File: src/rtl/puf_eval_ctrl_pkg.sv
// rtl/puf_eval_ctrl_pkg.sv - shared types, default timings and width helpers for the PUF evaluation controller
//
// Purpose: FSM state encoding, default parameter values and the vote-counter
//          width helper, shared by puf_eval_ctrl and puf_vote_acc.
// Ports:   none (package)

package puf_eval_ctrl_pkg;

    localparam int DEF_RSP_W      = 64;
    localparam int DEF_CHAL_W     = 64;
    localparam int DEF_SETTLE_CYC = 16;
    localparam int DEF_EVAL_CYC   = 32;
    localparam int DEF_N_VOTE     = 7;

    typedef enum logic [2:0] {
        ST_IDLE   = 3'd0,
        ST_ARM    = 3'd1,
        ST_EVAL   = 3'd2,
        ST_SAMPLE = 3'd3,
        ST_VOTE   = 3'd4
    } state_t;

    // Bits needed to hold a vote count of 0..n_vote inclusive.
    function automatic int cnt_w(input int n_vote);
        return (n_vote < 1) ? 1 : $clog2(n_vote + 1);
    endfunction

    function automatic int max2(input int a, input int b);
        return (a > b) ? a : b;
    endfunction

endpackage

File: src/rtl/puf_vote_acc.sv
// rtl/puf_vote_acc.sv - per-bit vote accumulator for the PUF majority voter
//
// Purpose: counts how many rounds a single PUF bit read as 1 and reports the
//          majority decision and whether the bit ever disagreed.
// Ports:
//   clk       in   1  system clock
//   rst_n     in   1  asynchronous active-low reset
//   clear     in   1  zero the count (start of a request)
//   inc       in   1  add one to the count (bit read 1 in this round)
//   maj       out  1  count is more than half of N_VOTE
//   unstable  out  1  count is neither 0 nor N_VOTE

module puf_vote_acc
    import puf_eval_ctrl_pkg::*;
#(
    parameter int N_VOTE = DEF_N_VOTE,
    parameter int CNT_W  = cnt_w(DEF_N_VOTE)
) (
    input  logic clk,
    input  logic rst_n,
    input  logic clear,
    input  logic inc,
    output logic maj,
    output logic unstable
);

    logic [CNT_W-1:0] cnt;

    // The round counter in the controller stops at N_VOTE, so cnt never wraps.
    always_ff @(posedge clk or negedge rst_n) begin
        if (!rst_n) begin
            cnt <= '0;
        end else if (clear) begin
            cnt <= '0;
        end else if (inc) begin
            cnt <= cnt + CNT_W'(1);
        end
    end

    assign maj      = (cnt > CNT_W'(N_VOTE / 2));
    assign unstable = (cnt != '0) && (cnt != CNT_W'(N_VOTE));

endmodule

File: src/rtl/puf_eval_ctrl.sv
// rtl/puf_eval_ctrl.sv - arbiter-PUF evaluation sequencer with majority voting
//
// Purpose: applies a challenge to the arbiter-PUF array, cycles the array reset
//          N_VOTE times, samples the synchronised response each round and
//          publishes a majority-voted response plus a per-bit instability mask.
// Ports:
//   clk            in   1       system clock
//   rst_n          in   1       asynchronous active-low reset
//   start          in   1       request evaluation (accepted only when idle)
//   challenge_in   in   CHAL_W  challenge, captured on the accepted start
//   puf_chal       out  CHAL_W  challenge driven to the array
//   puf_rst        out  1       array reset, high clears the arbiters
//   puf_rsp        in   RSP_W   raw array response, asynchronous to clk
//   busy           out  1       evaluation in progress
//   done           out  1       one-cycle pulse, result published
//   rsp_valid      out  1       rsp_out/unstable_mask valid until next accept
//   rsp_out        out  RSP_W   majority-voted response
//   unstable_mask  out  RSP_W   1 where a bit disagreed between rounds

module puf_eval_ctrl
    import puf_eval_ctrl_pkg::*;
#(
    parameter int RSP_W      = DEF_RSP_W,
    parameter int CHAL_W     = DEF_CHAL_W,
    parameter int SETTLE_CYC = DEF_SETTLE_CYC,
    parameter int EVAL_CYC   = DEF_EVAL_CYC,
    parameter int N_VOTE     = DEF_N_VOTE
) (
    input  logic              clk,
    input  logic              rst_n,
    input  logic              start,
    input  logic [CHAL_W-1:0] challenge_in,
    output logic [CHAL_W-1:0] puf_chal,
    output logic              puf_rst,
    input  logic [RSP_W-1:0]  puf_rsp,
    output logic              busy,
    output logic              done,
    output logic              rsp_valid,
    output logic [RSP_W-1:0]  rsp_out,
    output logic [RSP_W-1:0]  unstable_mask
);

    localparam int CNT_W = cnt_w(N_VOTE);
    localparam int TMR_W = $clog2(max2(SETTLE_CYC, EVAL_CYC) + 1);

    state_t             state, state_nxt;
    logic [TMR_W-1:0]   timer;
    logic [CNT_W-1:0]   round;
    logic [RSP_W-1:0]   rsp_meta, rsp_sync;
    logic [RSP_W-1:0]   maj_vec, unst_vec;
    logic               accept, acc_inc, publish;

    // Free-running two-flop synchroniser; the array output has no relation to clk.
    always_ff @(posedge clk or negedge rst_n) begin
        if (!rst_n) begin
            rsp_meta <= '0;
            rsp_sync <= '0;
        end else begin
            rsp_meta <= puf_rsp;
            rsp_sync <= rsp_meta;
        end
    end

    always_comb begin
        state_nxt = state;
        accept    = 1'b0;
        acc_inc   = 1'b0;
        publish   = 1'b0;
        case (state)
            ST_IDLE: begin
                if (start) begin
                    accept    = 1'b1;
                    state_nxt = ST_ARM;
                end
            end
            ST_ARM: begin
                if (timer == TMR_W'(SETTLE_CYC - 1)) begin
                    state_nxt = ST_EVAL;
                end
            end
            ST_EVAL: begin
                if (timer == TMR_W'(EVAL_CYC - 1)) begin
                    state_nxt = ST_SAMPLE;
                end
            end
            ST_SAMPLE: begin
                acc_inc   = 1'b1;
                state_nxt = (round == CNT_W'(N_VOTE - 1)) ? ST_VOTE : ST_ARM;
            end
            ST_VOTE: begin
                publish   = 1'b1;
                state_nxt = ST_IDLE;
            end
            default: begin
                state_nxt = ST_IDLE;
            end
        endcase
    end

    always_ff @(posedge clk or negedge rst_n) begin
        if (!rst_n) begin
            state         <= ST_IDLE;
            timer         <= '0;
            round         <= '0;
            puf_chal      <= '0;
            puf_rst       <= 1'b1;
            done          <= 1'b0;
            rsp_valid     <= 1'b0;
            rsp_out       <= '0;
            unstable_mask <= '0;
        end else begin
            state <= state_nxt;
            // Timer restarts on every state change, including SAMPLE -> ARM.
            if ((state_nxt != state) || (state == ST_IDLE)) begin
                timer <= '0;
            end else begin
                timer <= timer + TMR_W'(1);
            end
            // Registered from next state so the array reset never glitches.
            puf_rst <= (state_nxt != ST_EVAL);
            done    <= publish;
            if (accept) begin
                puf_chal  <= challenge_in;
                round     <= '0;
                rsp_valid <= 1'b0;
            end else if (acc_inc) begin
                round <= round + CNT_W'(1);
            end
            if (publish) begin
                rsp_out       <= maj_vec;
                unstable_mask <= unst_vec;
                rsp_valid     <= 1'b1;
            end
        end
    end

    assign busy = (state != ST_IDLE);

    for (genvar i = 0; i < RSP_W; i++) begin : g_acc
        puf_vote_acc #(
            .N_VOTE (N_VOTE),
            .CNT_W  (CNT_W)
        ) u_acc (
            .clk      (clk),
            .rst_n    (rst_n),
            .clear    (accept),
            .inc      (acc_inc & rsp_sync[i]),
            .maj      (maj_vec[i]),
            .unstable (unst_vec[i])
        );
    end

endmodule

File: config.mk
export PLATFORM = ihp-sg13g2
export DESIGN_NAME = puf_eval_ctrl
export DESIGN_NICKNAME = d
export VERILOG_FILES = /design/src/rtl/puf_eval_ctrl_pkg.sv /design/src/rtl/puf_vote_acc.sv /design/src/rtl/puf_eval_ctrl.sv
export SDC_FILE = /design/constraint.sdc
export NUM_CORES = 1
export LEC_CHECK = 0
export CAP_MARGIN = 20
export CORE_ASPECT_RATIO = 1.75
export CORE_MARGIN = 17
export CORE_UTILIZATION = 61
export DETAILED_ROUTE_END_ITERATION = 8
export DONT_BUFFER_PORTS = 1
export HOLD_SLACK_MARGIN = 0.15
export PLACE_DENSITY = 0.79
export SLEW_MARGIN = 15
export SYNTH_ARGS = -nofsm -noshare
export SYNTH_HDL_FRONTEND = slang
export SYNTH_HIERARCHICAL = 1
export SYNTH_SLANG_ARGS = --single-unit
export TNS_END_PERCENT = 20
File: constraint.sdc
create_clock -name clk -period 3.45 [get_ports clk]
set_input_delay 0.69 -clock clk [delete_from_list [all_inputs] [get_ports clk]]
set_output_delay 0.69 -clock clk [all_outputs]
set_load 0.05 [all_outputs]
After elaboration in Yosys (flattened, before gate mapping)
Index checks and enable logic that the tools add are counted.

operators by class
  add/subtract/negate cells = 66
  $mul = 0
  div/mod/pow operators = 0
  magnitude comparators = 64
  eq/ne operators = 73
  shift-type cells = 0
  mux-type cells = 142
  bitwise operators = 64
  reduce and logical (&&, ||, !) cells = 197

operators with widths
  cell                                                            number
  2-to-1 mux 3 bit                                                134
  adder 3 x 1 -> 3 bit (second input constant)                    65
  nonzero test 3 bit                                              65
  greater-than comparator 3 x 2 -> 1 bit (second input constant)  64
  inequality test 3 bit (second input constant)                   64
  nonzero test 2 bit                                              66
  bitwise AND 1 bit                                               64
  logical AND 1 bit                                               64
  one-hot mux 3 bit (4 select lines)                              1
  adder 6 x 1 -> 6 bit (second input constant)                    1
  == test 3 x 2 -> 1 bit (second input constant)                  2
  == test 3 bit (second input constant)                           2
  == test 6 x 4 -> 1 bit (second input constant)                  1
  == test 6 x 5 -> 1 bit (second input constant)                  1
  2-to-1 mux 1 bit                                                6
  2-to-1 mux 6 bit                                                1
  == test 3 x 1 -> 1 bit (second input constant)                  1
  logical NOT 3 bit                                               1
  inequality test 3 x 2 -> 1 bit (second input constant)          1
  inequality test 3 bit                                           1
  logical OR 1 bit                                                1

storage, ports and cells
  register bits after elaboration = 527
  bits in latches = 0
  RAM bits = 0
  memory bits (read-only) = 0
  bits of input ports = 131
  output and inout port bits = 196
  word-level logic and storage cells = 681
  memories = 0

Depth between registers and ports, before layout
Gate-level depths: netlist of the first run.

  word-level depth = 6
  depth in mapped cells = 9
  gate-level depth less buffers = 6

Hierarchy
The synthesis of the first run kept the hierarchy.

modules (own cells, without submodules)
  module         instances  cells each  area an instance (um^2)  seq. area each (um^2)
  puf_eval_ctrl  1          681         21634.8                  16411.2
  puf_vote_acc   64         14          255.8                    147.0

Least setup slack after synthesis of the first run
Ideal clock, no wire load.

  kind = input -> register
  start = input port start
  end = register puf_rst
  setup time = 0.202 ns
  arrival time = 2.754 ns
  data required time = 3.248 ns
  slack = 0.493 ns
  stages = 5
  buffers on the path = 2
  cell sequence = nand2_1 buf_4 buf_8 inv_1 nor4_1

on the way
  longest elaborated chain between the ends = 3

RTL lines
  element                             RTL line              source
  from (decl)                         puf_eval_ctrl.sv:31   input logic start,
  2-to-1 mux 3 bit                    puf_eval_ctrl.sv:71   if (start) begin
  one-hot mux 3 bit (4 select lines)  puf_eval_ctrl.sv:69   case (state)
  inequality test 3 x 2 -> 1 bit      puf_eval_ctrl.sv:120  puf_rst <= (state_nxt != ST_EVAL);
  to (signal assigned)                puf_eval_ctrl.sv:120
  to (decl)                           puf_eval_ctrl.sv:34   output logic puf_rst,

Every way passes these cells.
A chain may end at the register's enable or synchronous reset.

Worst setup path in the final report of the first run
  start = register state[2]
  end = register rsp_out[24]

on the way
  longest elaborated chain between the ends = 2

RTL lines
  element                 RTL line              source
  from (decl)             puf_eval_ctrl.sv:46   state_t state, state_nxt;
  from (signal assigned)  puf_eval_ctrl.sv:112  state <= state_nxt;
  == test 3 bit           puf_eval_ctrl.sv:69
  2-to-1 mux 1 bit        puf_eval_ctrl.sv:69
  to (signal assigned)    puf_eval_ctrl.sv:130  rsp_out <= maj_vec;
  to (decl)               puf_eval_ctrl.sv:39   output logic [RSP_W-1:0] rsp_out,

Every way passes these cells.

==> run metrics, run 1 <==
outcome=complete, but fails checks; failing checks=fanout limit; Primary FF master, synth=dfrbpq_1; max incr delay on CP=0.37 ns; Design Power=14.4 mW; DR WL Metal3=24500 µm; initial antenna violation count=2; port buffer count=0; setup TNS=0 ns; Synth Area per Inst=24.1 µm²; Min-Delay Path Class=flop to flop; CTS max path bufs=3; initial core utilization=0.621; WP data required=3.64 ns; hold depth=0; Num CTS Buffers=83; Mapped Area=38000 µm²; placed inst area=37900 µm²; final worst-path cycle share=0.519; critical path peak fanout=8; post-synthesis cell type count=26; most used cell, CP=buf_1; H-Tree Depth=4; r2r worst-path depth=6; Worst R2R End=rsp_out[24]; Worst setup SP type=flop; synth-to-layout area growth=11.5%; RSZ-0062 raised after global routing=no; vias per cell=6.36; cell area after layout=42400 µm²; final core utilization=0.693; drc violations=0; Seq/Total Area, Yosys=0.679; Setup crit start=state[2]; wl on Metal2=30100 µm; Gate Count Post-Synth=1577; core area=61200 µm²; Clock Skew=0.0127 ns; VDD IR max=0.00317 V; pin count of the biggest net entering global routing=528; Final Net Count=1833; worst-path cell chain=inv_1 > nor3_1 > buf_1 > buf_1 > buf_1 > mux2_1; fmax=558 MHz; LEAKAGE=1530 nW; drt pass-1 iters=4; synth warn=67; I/O Pins=327; Setup crit end=rsp_out[24]; GRT overflow=0; Die ar.=81100 µm²; power per cell area=340 nW/µm²; clock latency on the worst-skew pair=0.32 ns; last weighted congestion value of the routability-driven placer=0.583; CP max stage cell=nor3_1; setup slack at placement=1.42 ns; crit end category=flop; vias after detailed routing=10913; Worst Tran Pin Value=0.502 ns; clk slew on worst S/H paths=0.02 ns; Die Span Y=364 µm; Die W=223 µm; reg2reg setup slack=1.66 ns; DRT iter0 DRCs=531; # Taps=0; post-layout min period=1.79 ns; row cnt=86; max_cap viols=0; final hold violation count=0; Worst EP arrival=1.98 ns; fraction of layout cells with a size suffix above 1=0.0601; mean routed wirelength per cell=32.0 µm; vias in the first global route=11649; slack of the critical path=1.66 ns; endpoints failing setup=0; DRT antenna net count=0; crit path kind=flop to flop; flops & latches, synth=527; first-pass GRT wire length=84800 µm; n_diodes=0; CTS tree=built; Rel. slew slack=0.800; Metal4 Wirelength=195 µm; FF-to-FF Start=state[2]; max-fanout violation count=1; root buf cell=buf_16; Clock Sinks=527; post-cts resize count=0; Synthesized Nets=1708; max-slew violation count=0; Detailed Route WL=54800 µm; hpwl dp=36700 µm; GRT Util Overall=0.0883
## cells by family (layout without fill, tap and decap cells)
logic type      after synthesis  count (layout)  share of synthesized area
simple gates                543             543                      0.118
flops                       527             527                      0.679
xor+xnor                    198             198                     0.0756
mux                         192             192                     0.0917
compound gates               74              74                     0.0179
buf+inv                      43             181                     0.0173
## per-stage QoR
| step | std cells | hold slack, ns |
|---|---|---|
| floorplan | 1577 | 0.184 |
| global placement | 1616 | 0.184 |
| detailed placement | 1616 | 0.184 |
| CTS | 1714 | 0.185 |
| global route | 1715 | 0.151 |
| finish | 1715 | 0.184 |
## layer usage
| layer | GRT usage | vias to the layer above | share of wire |
|---|---|---|---|
| Metal2 | 0.219 | 4877 | 0.55 |
| Metal1 | - | 5984 | - |
| Metal5 | 0 | - | 0.00073 |
| Metal4 | 0.000211 | 4 | 0.0036 |
| Metal3 | 0.141 | 48 | 0.45 |
## worst min path at each step
stage	from	endpoint	slack (ns)
after global routing	rsp_meta[58]	rsp_sync[58]	0.15
final	rsp_meta[58]	rsp_sync[58]	0.18
after detailed placement	rsp_meta[13]	rsp_sync[13]	0.18
after CTS	rsp_meta[31]	rsp_sync[31]	0.18
after floorplan	rsp_meta[0]	rsp_sync[0]	0.18
after global placement	rsp_meta[7]	rsp_sync[7]	0.18
## worst max-delay path: cells and delay by family, from the launching register on
family | cells | cell delay [ns]
buffers and inverters | 4 | 0.86
DFF | 1 | 0.22
muxes | 1 | 0.22
and+or+nand+nor | 1 | 0.37
## report_power, final
part           internal [mW]  switching, mW
Combinational         0.0713         0.0509
Clock                   4.07           1.79
Sequential              8.33         0.0960
Total                   12.5           1.94
## synthesized netlist by cell type, types with 2 or more instances
cell	n	area (µm²)
a21oi_1	67	608
nor3_1	70	635
inv_1	7	38.1
nor2b_1	3	27.2
xnor2_1	68	987
buf_4	7	102
nor4_1	2	21.8
buf_2	8	72.6
buf_8	18	425
mux2_1	192	3480
xor2_1	130	1890
buf_1	3	21.8
nor3_2	2	32.7
nand3b_1	3	38.1
nand2_1	66	479
dfrbpq_1	527	25800
nand3_1	67	608
nor2_1	197	1430
o21ai_1	3	27.2
a22oi_1	3	32.5
and2_1	129	1170
## placed cells by master (no fill, tap or decap)
cell type / instances
nand2_1: 66
xor2_1: 130
buf_16: 97
buf_2: 2
dlygate4sd3_1: 1
or3_1: 1
buf_1: 72
nor3_1: 70
nor2b_1: 3
a21oi_1: 67
o21ai_1: 3
and4_2: 1
nand3b_1: 3
nor4_1: 2
xnor2_1: 68
nor3_2: 2
and2_1: 129
buf_4: 1
a22oi_1: 3
nand3_1: 67
and3_1: 1
inv_1: 8
a21o_1: 1
nor2_1: 197
nand4_1: 1
dfrbpq_1: 527
mux2_1: 192
## sequential cells by signal, indices dropped and copies added (netlist names)
| name | count |
|---|---|
| rsp_out | 64 |
| round | 3 |
| unstable_mask | 64 |
| done | 1 |
| puf_rst | 1 |
| puf_chal | 64 |
| g_acc.u_acc/cnt | 192 |
| rsp_meta | 64 |
| timer | 6 |
| state | 3 |
| rsp_valid | 1 |
| rsp_sync | 64 |
## cell type report
class                      instances  area (µm²)
multi-input combinational       1007       11500
clock inverter                     1        5.44
inverter                           7        38.1
timing repair buffer              76         572
sequential                       527       25800
fill                            2394       18800
clock buffer                      97        4400
## timing repair
item / 4_1_cts / 5_1_grt
hold buffers: 0 / 1
endpoints found under the hold margin: 0 / 1
setup buffers: 0 / 0
Note: power is estimated with default switching activity, not from simulation.
==> inputs of run 2 (changes only) <==
==> constraint.sdc (replaced) <==
create_clock -name clk -period 1.7 [get_ports clk]
set_input_delay 0.34 -clock clk [delete_from_list [all_inputs] [get_ports clk]]
set_output_delay 0.34 -clock clk [all_outputs]
set_load 0.05 [all_outputs]
==> run 2 against run 1 <==
Compared with the run above: the flow still finishes with violations (fanout limit); worst setup slack lost 1.6 ns; maximum frequency grew 10%; non-clock buffer count grew 145; final cell count grew 8.5%; die area is the same.
==> run metrics, run 2 (same netlist as run 1, synthesis figures left out) <==
CP Depth=6; max incr delay on CP=0.32 ns; Die Span Y=364 µm; post-layout min period=1.63 ns; clock latency on the worst-skew pair=0.32 ns; row cnt=86; CP max stage cell=nand2_1; max FFs per register=192; Worst EP arrival=1.82 ns; GRT Util Overall=0.0961; power per cell area=658 nW/µm²; drt pass-1 iters=5; RSZ-0062 raised after global routing=no; DRT antenna net count=0; CP Buf/Inv Count=3; VDD IR max=0.0104 V; DRT iter0 DRCs=647; Rel. slew slack=0.590; initial antenna violation count=0; I/O Pins=327; Detailed Route WL=59200 µm; pin count of the biggest net entering global routing=528; wl on Metal2=32900 µm; LEAKAGE=1460 nW; WP data required=1.89 ns; Clock Sinks=527; final std cells w/o fill=1860; Clock Skew=0.00442 ns; initial core utilization=0.621; reg2reg setup slack=0.07 ns; Metal4 Wirelength=491 µm; max_cap viols=0; core area=61200 µm²; crit path kind=flop to flop; commonest cells after routing, fill and taps aside=527 x dfrbpq_1, 197 x nor2_1, 192 x mux2_1; first-pass GRT wire length=91500 µm; DR WL Metal3=25800 µm; Design Power=29.5 mW; vias after detailed routing=11649; n_diodes=0; CTS max path bufs=3; fmax=614 MHz; Final Net Count=1978; final hold violation count=0; Worst Tran Pin Value=1.03 ns; port buffer count=0; H-Tree Depth=4; drc violations=0; Crit path max-delay family=buffers and inverters; last weighted congestion value of the routability-driven placer=0.607; vias in the first global route=12282; Worst setup SP type=flop; critical path peak fanout=8; final-layout fill cell count=2085; root buf cell=buf_16; post-cts resize count=0; Num CTS Buffers=83; failing checks=fanout limit; GRT overflow=0; vias per cell=6.26; # Taps=0; max-slew violation count=0; Min-Delay Path Class=input port to asynchronous set/reset pin; setup TNS=0 ns; endpoints failing setup=0; most used cell, CP=buf_1; Cells after DPL=1634; Die W=223 µm; crit end category=flop; synth-to-layout area growth=17.9%; r2r worst-path depth=6; clk slew on worst S/H paths=0.02 ns; hpwl dp=37100 µm; most common cell after layout, fill and taps aside=dfrbpq_1; worst-path cell chain=nor3_2 > nand2_1 > buf_1 > buf_1 > buf_1 > mux2_1; CTS tree=built; Die ar.=81100 µm²; max-fanout violation count=1; mean routed wirelength per cell=31.8 µm; fraction of layout cells with a size suffix above 1=0.0694; Largest Register=g_acc.u_acc/cnt; outcome=complete, but fails checks; final worst-path cycle share=0.958
==> run 2: cell type report <==
class	instances	area (µm²)	share of cell area
Clock buffer	97	4400	0.0982
Clock inverter	1	5.44	0.000121
Inverter	7	43.5	0.000972
Multi-Input combinational cell	1007	11500	0.257
Sequential cell	527	25800	0.576
Timing Repair Buffer	221	3020	0.0674
==> run 2: repair_timing <==
| item | 4_1_cts | 5_1_grt |
|---|---|---|
| hold buffers | 128 | 0 |
| hold endpoints to repair | 128 | 0 |
| setup buffers | 0 | 0 |
==> run 2: where the power goes <==
| group | switching [mW] | internal [mW] | total, mW |
|---|---|---|---|
| clock | 3.69 | 8.27 | 12.0 |
| sequential | 0.194 | 16.9 | 17.1 |
| combinational | 0.132 | 0.302 | 0.434 |
==> run 2: stage by stage <==
stage                     area (µm²)   util  setup WS, ns  hold slack [ns]
after floorplan                38000      -         0.392            0.184
after global placement         38300  0.627         0.271            0.184
after detailed placement       38300  0.627         0.165            0.184
after CTS                      44800  0.733         0.154            0.180
after global routing           44800  0.733       0.00188            0.171
final                          44800  0.733        0.0719            0.169
==> run 2: routing by layer <==
metal / GRT usage / part of all wire / vias up
Metal3: 0.148 / 0.44 / 96
Metal1: - / - / 6281
Metal5: 0 / 0 / -
Metal4: 0 / 0.0083 / 0
Metal2: 0.245 / 0.56 / 5272
==> run 2: worst paths after layout <==
path / start / end
max: state[0] / puf_chal[7]
min: rst_n / rsp_sync[9]
max reg2reg: state[0] / puf_chal[7]
min reg2reg: rsp_meta[34] / rsp_sync[34]
max in group asynchronous: rst_n / timer[4]
min in group clk: rsp_meta[34] / rsp_sync[34]
==> run 2: worst reg2reg max path: stages, from the launching register on <==
cell	delay, ns
dfrbpq_1	0.23
nor3_2	0.17
nand2_1	0.32
buf_1	0.17
buf_1	0.19
buf_1	0.23
mux2_1	0.19
==> inputs of run 3 (changes only) <==
==> constraint.sdc (replaced) <==
create_clock -name clk -period 1.7 [get_ports clk]
set_input_delay 0.255 -clock clk [delete_from_list [all_inputs] [get_ports clk]]
set_output_delay 0.255 -clock clk [all_outputs]
set_load 0.05 [all_outputs]
==> run 3 against run 2 <==
Compared with the run above: the flow still finishes with violations (fanout limit); power increased by 0.62%; non-clock buffer count decreased by 1; sequential cell count unchanged; sequential share of layout area about the same; final area about the same; critical path type unchanged; critical endpoint is now g_acc[8].u_acc/cnt[1]; largest power group unchanged; highest routed layer unchanged.
==> run metrics, run 3 (same netlist as run 1, synthesis figures left out) <==
hpwl dp=37100 µm; LEAKAGE=1460 nW; synth-to-layout area growth=18.0%; Clock Skew=0.00771 ns; Detailed Route WL=60100 µm; last weighted congestion value of the routability-driven placer=0.607; final-layout fill cell count=2083; fraction of layout cells with a size suffix above 1=0.0726; drt pass-1 iters=4; FF-to-FF Start=state[1]; max FFs per register=192; Worst setup SP type=flop; failing checks=fanout limit; endpoints failing setup=0; Die ar.=81100 µm²; final hold violation count=0; DRT antenna net count=0; commonest cells after routing, fill and taps aside=527 x dfrbpq_1, 197 x nor2_1, 192 x mux2_1; fmax=688 MHz; clock latency on the worst-skew pair=0.32 ns; Die Span Y=364 µm; RSZ-0062 raised after global routing=no; CTS tree=built; Rel. slew slack=0.404; Pint=25.5 mW; vias in the first global route=12338; row cnt=86; NetSw=4.18 mW; most common cell after layout, fill and taps aside=dfrbpq_1; power per cell area=662 nW/µm²; DRT iter0 DRCs=836; GRT Util Overall=0.0968; initial antenna violation count=0; H-Tree Depth=4; vias after detailed routing=11785; pin count of the biggest net entering global routing=527; I/O Pins=327; core area=61200 µm²; critical path peak fanout=8; CTS max path bufs=3; vias per cell=6.34; HP Start=rsp_meta[36]; Clock Sinks=527; Min-Delay Path Class=flop to flop; sequential fraction of design power=0.577; initial core utilization=0.621; Gate power share=0.020; Final Net Count=1977; Largest Register=g_acc.u_acc/cnt; final worst-path cycle share=0.855; Die W=223 µm; max-slew violation count=0; max_cap viols=0; final std cells w/o fill=1859; drc violations=0; outcome=complete, but fails checks; root buf cell=buf_16; port buffer count=0; # Taps=0; clk slew on worst S/H paths=0.02 ns; mean routed wirelength per cell=32.3 µm; crit path kind=flop to flop; clock group share of total power=0.403; setup TNS=0 ns; GRT overflow=0; Setup crit start=state[1]; WP data required=1.89 ns; crit end category=flop; Net Sw Frac=0.141; Num CTS Buffers=83; Worst EP arrival=1.64 ns; Cells after DPL=1630; n_diodes=0; max-fanout violation count=3; VDD IR max=0.00955 V; first-pass GRT wire length=92300 µm; post-layout min period=1.45 ns; Worst Tran Pin Value=1.49 ns
## run 3: cell count changes in the layout (fill, tap and decap cells not counted), sizes merged
cell,delta
buf,-3
dlygate4sd3,+2
## run 3: final timing paths
kind / to / slack (ns) / cells after the start
worst max-delay path: g_acc[8].u_acc/cnt[1] / 0.25 / 8
worst min-delay path: rsp_sync[36] / 0.19 / 0
worst max register to register: g_acc[8].u_acc/cnt[1] / 0.25 / 8
worst min register to register: rsp_sync[36] / 0.19 / 0
max in group asynchronous: g_acc[26].u_acc/cnt[2] / 0.33 / 1
min in group asynchronous: unstable_mask[9] / 0.44 / 1
## run 3: power groups by stage
stage               clock [mW]  sequential (mW)  combinational [mW]
floorplan                    0             17.2               0.205
global placement             0             17.2               0.225
detailed placement           0             17.2               0.239
CTS                       12.0             17.1               0.429
global route              12.5             17.2               0.648
finish                    12.0             17.1               0.588
## run 3: repair_timing
action / in CTS / in global routing
hold buffers: 129 / 1
setup endpoints to repair: 0 / 361
setup buffers: 0 / 0
endpoints found under the hold margin: 130 / 27
gates resized for setup: 0 / 1
## run 3: through the flow
step,power [mW],setup slack [ns],instance area [µm²],util,hold slack (ns)
CTS,29.6,0.235,44800,0.732,0.151
global placement,17.4,0.285,38300,0.626,0.184
floorplan,17.4,0.392,38000,-,0.184
detailed placement,17.5,0.267,38300,0.626,0.184
global route,30.3,0.102,44900,0.733,0.181
finish,29.7,0.246,44900,0.733,0.188
## run 3: worst max-delay path, stage by stage (launching register included)
cell and delay [ns]:
dfrbpq_1 0.23, nor3_2 0.18, nand2_1 0.14, buf_1 0.18, inv_4 0.11, buf_8 0.11
buf_1 0.10, buf_1 0.18, nor2_1 0.09
## run 3: routing by layer
metal / wire length (µm) / vias up / global-route usage
Metal4: 787 / 0 / 0.000263
Metal5: 0 / - / 0
Metal1: - / 6279 / -
Metal2: 33100 / 5365 / 0.248
Metal3: 26200 / 141 / 0.147
## run 3: area by class of cell
class                   count  area [µm²]  share of cell area
repair buffers            220        3050              0.0681
flip-flops and latches    527       25800               0.576
multi-input cells        1007       11500               0.257
clock inverters             1        5.44            0.000121
clock buffers              97        4400              0.0981
inverters                   7        43.5            0.000971
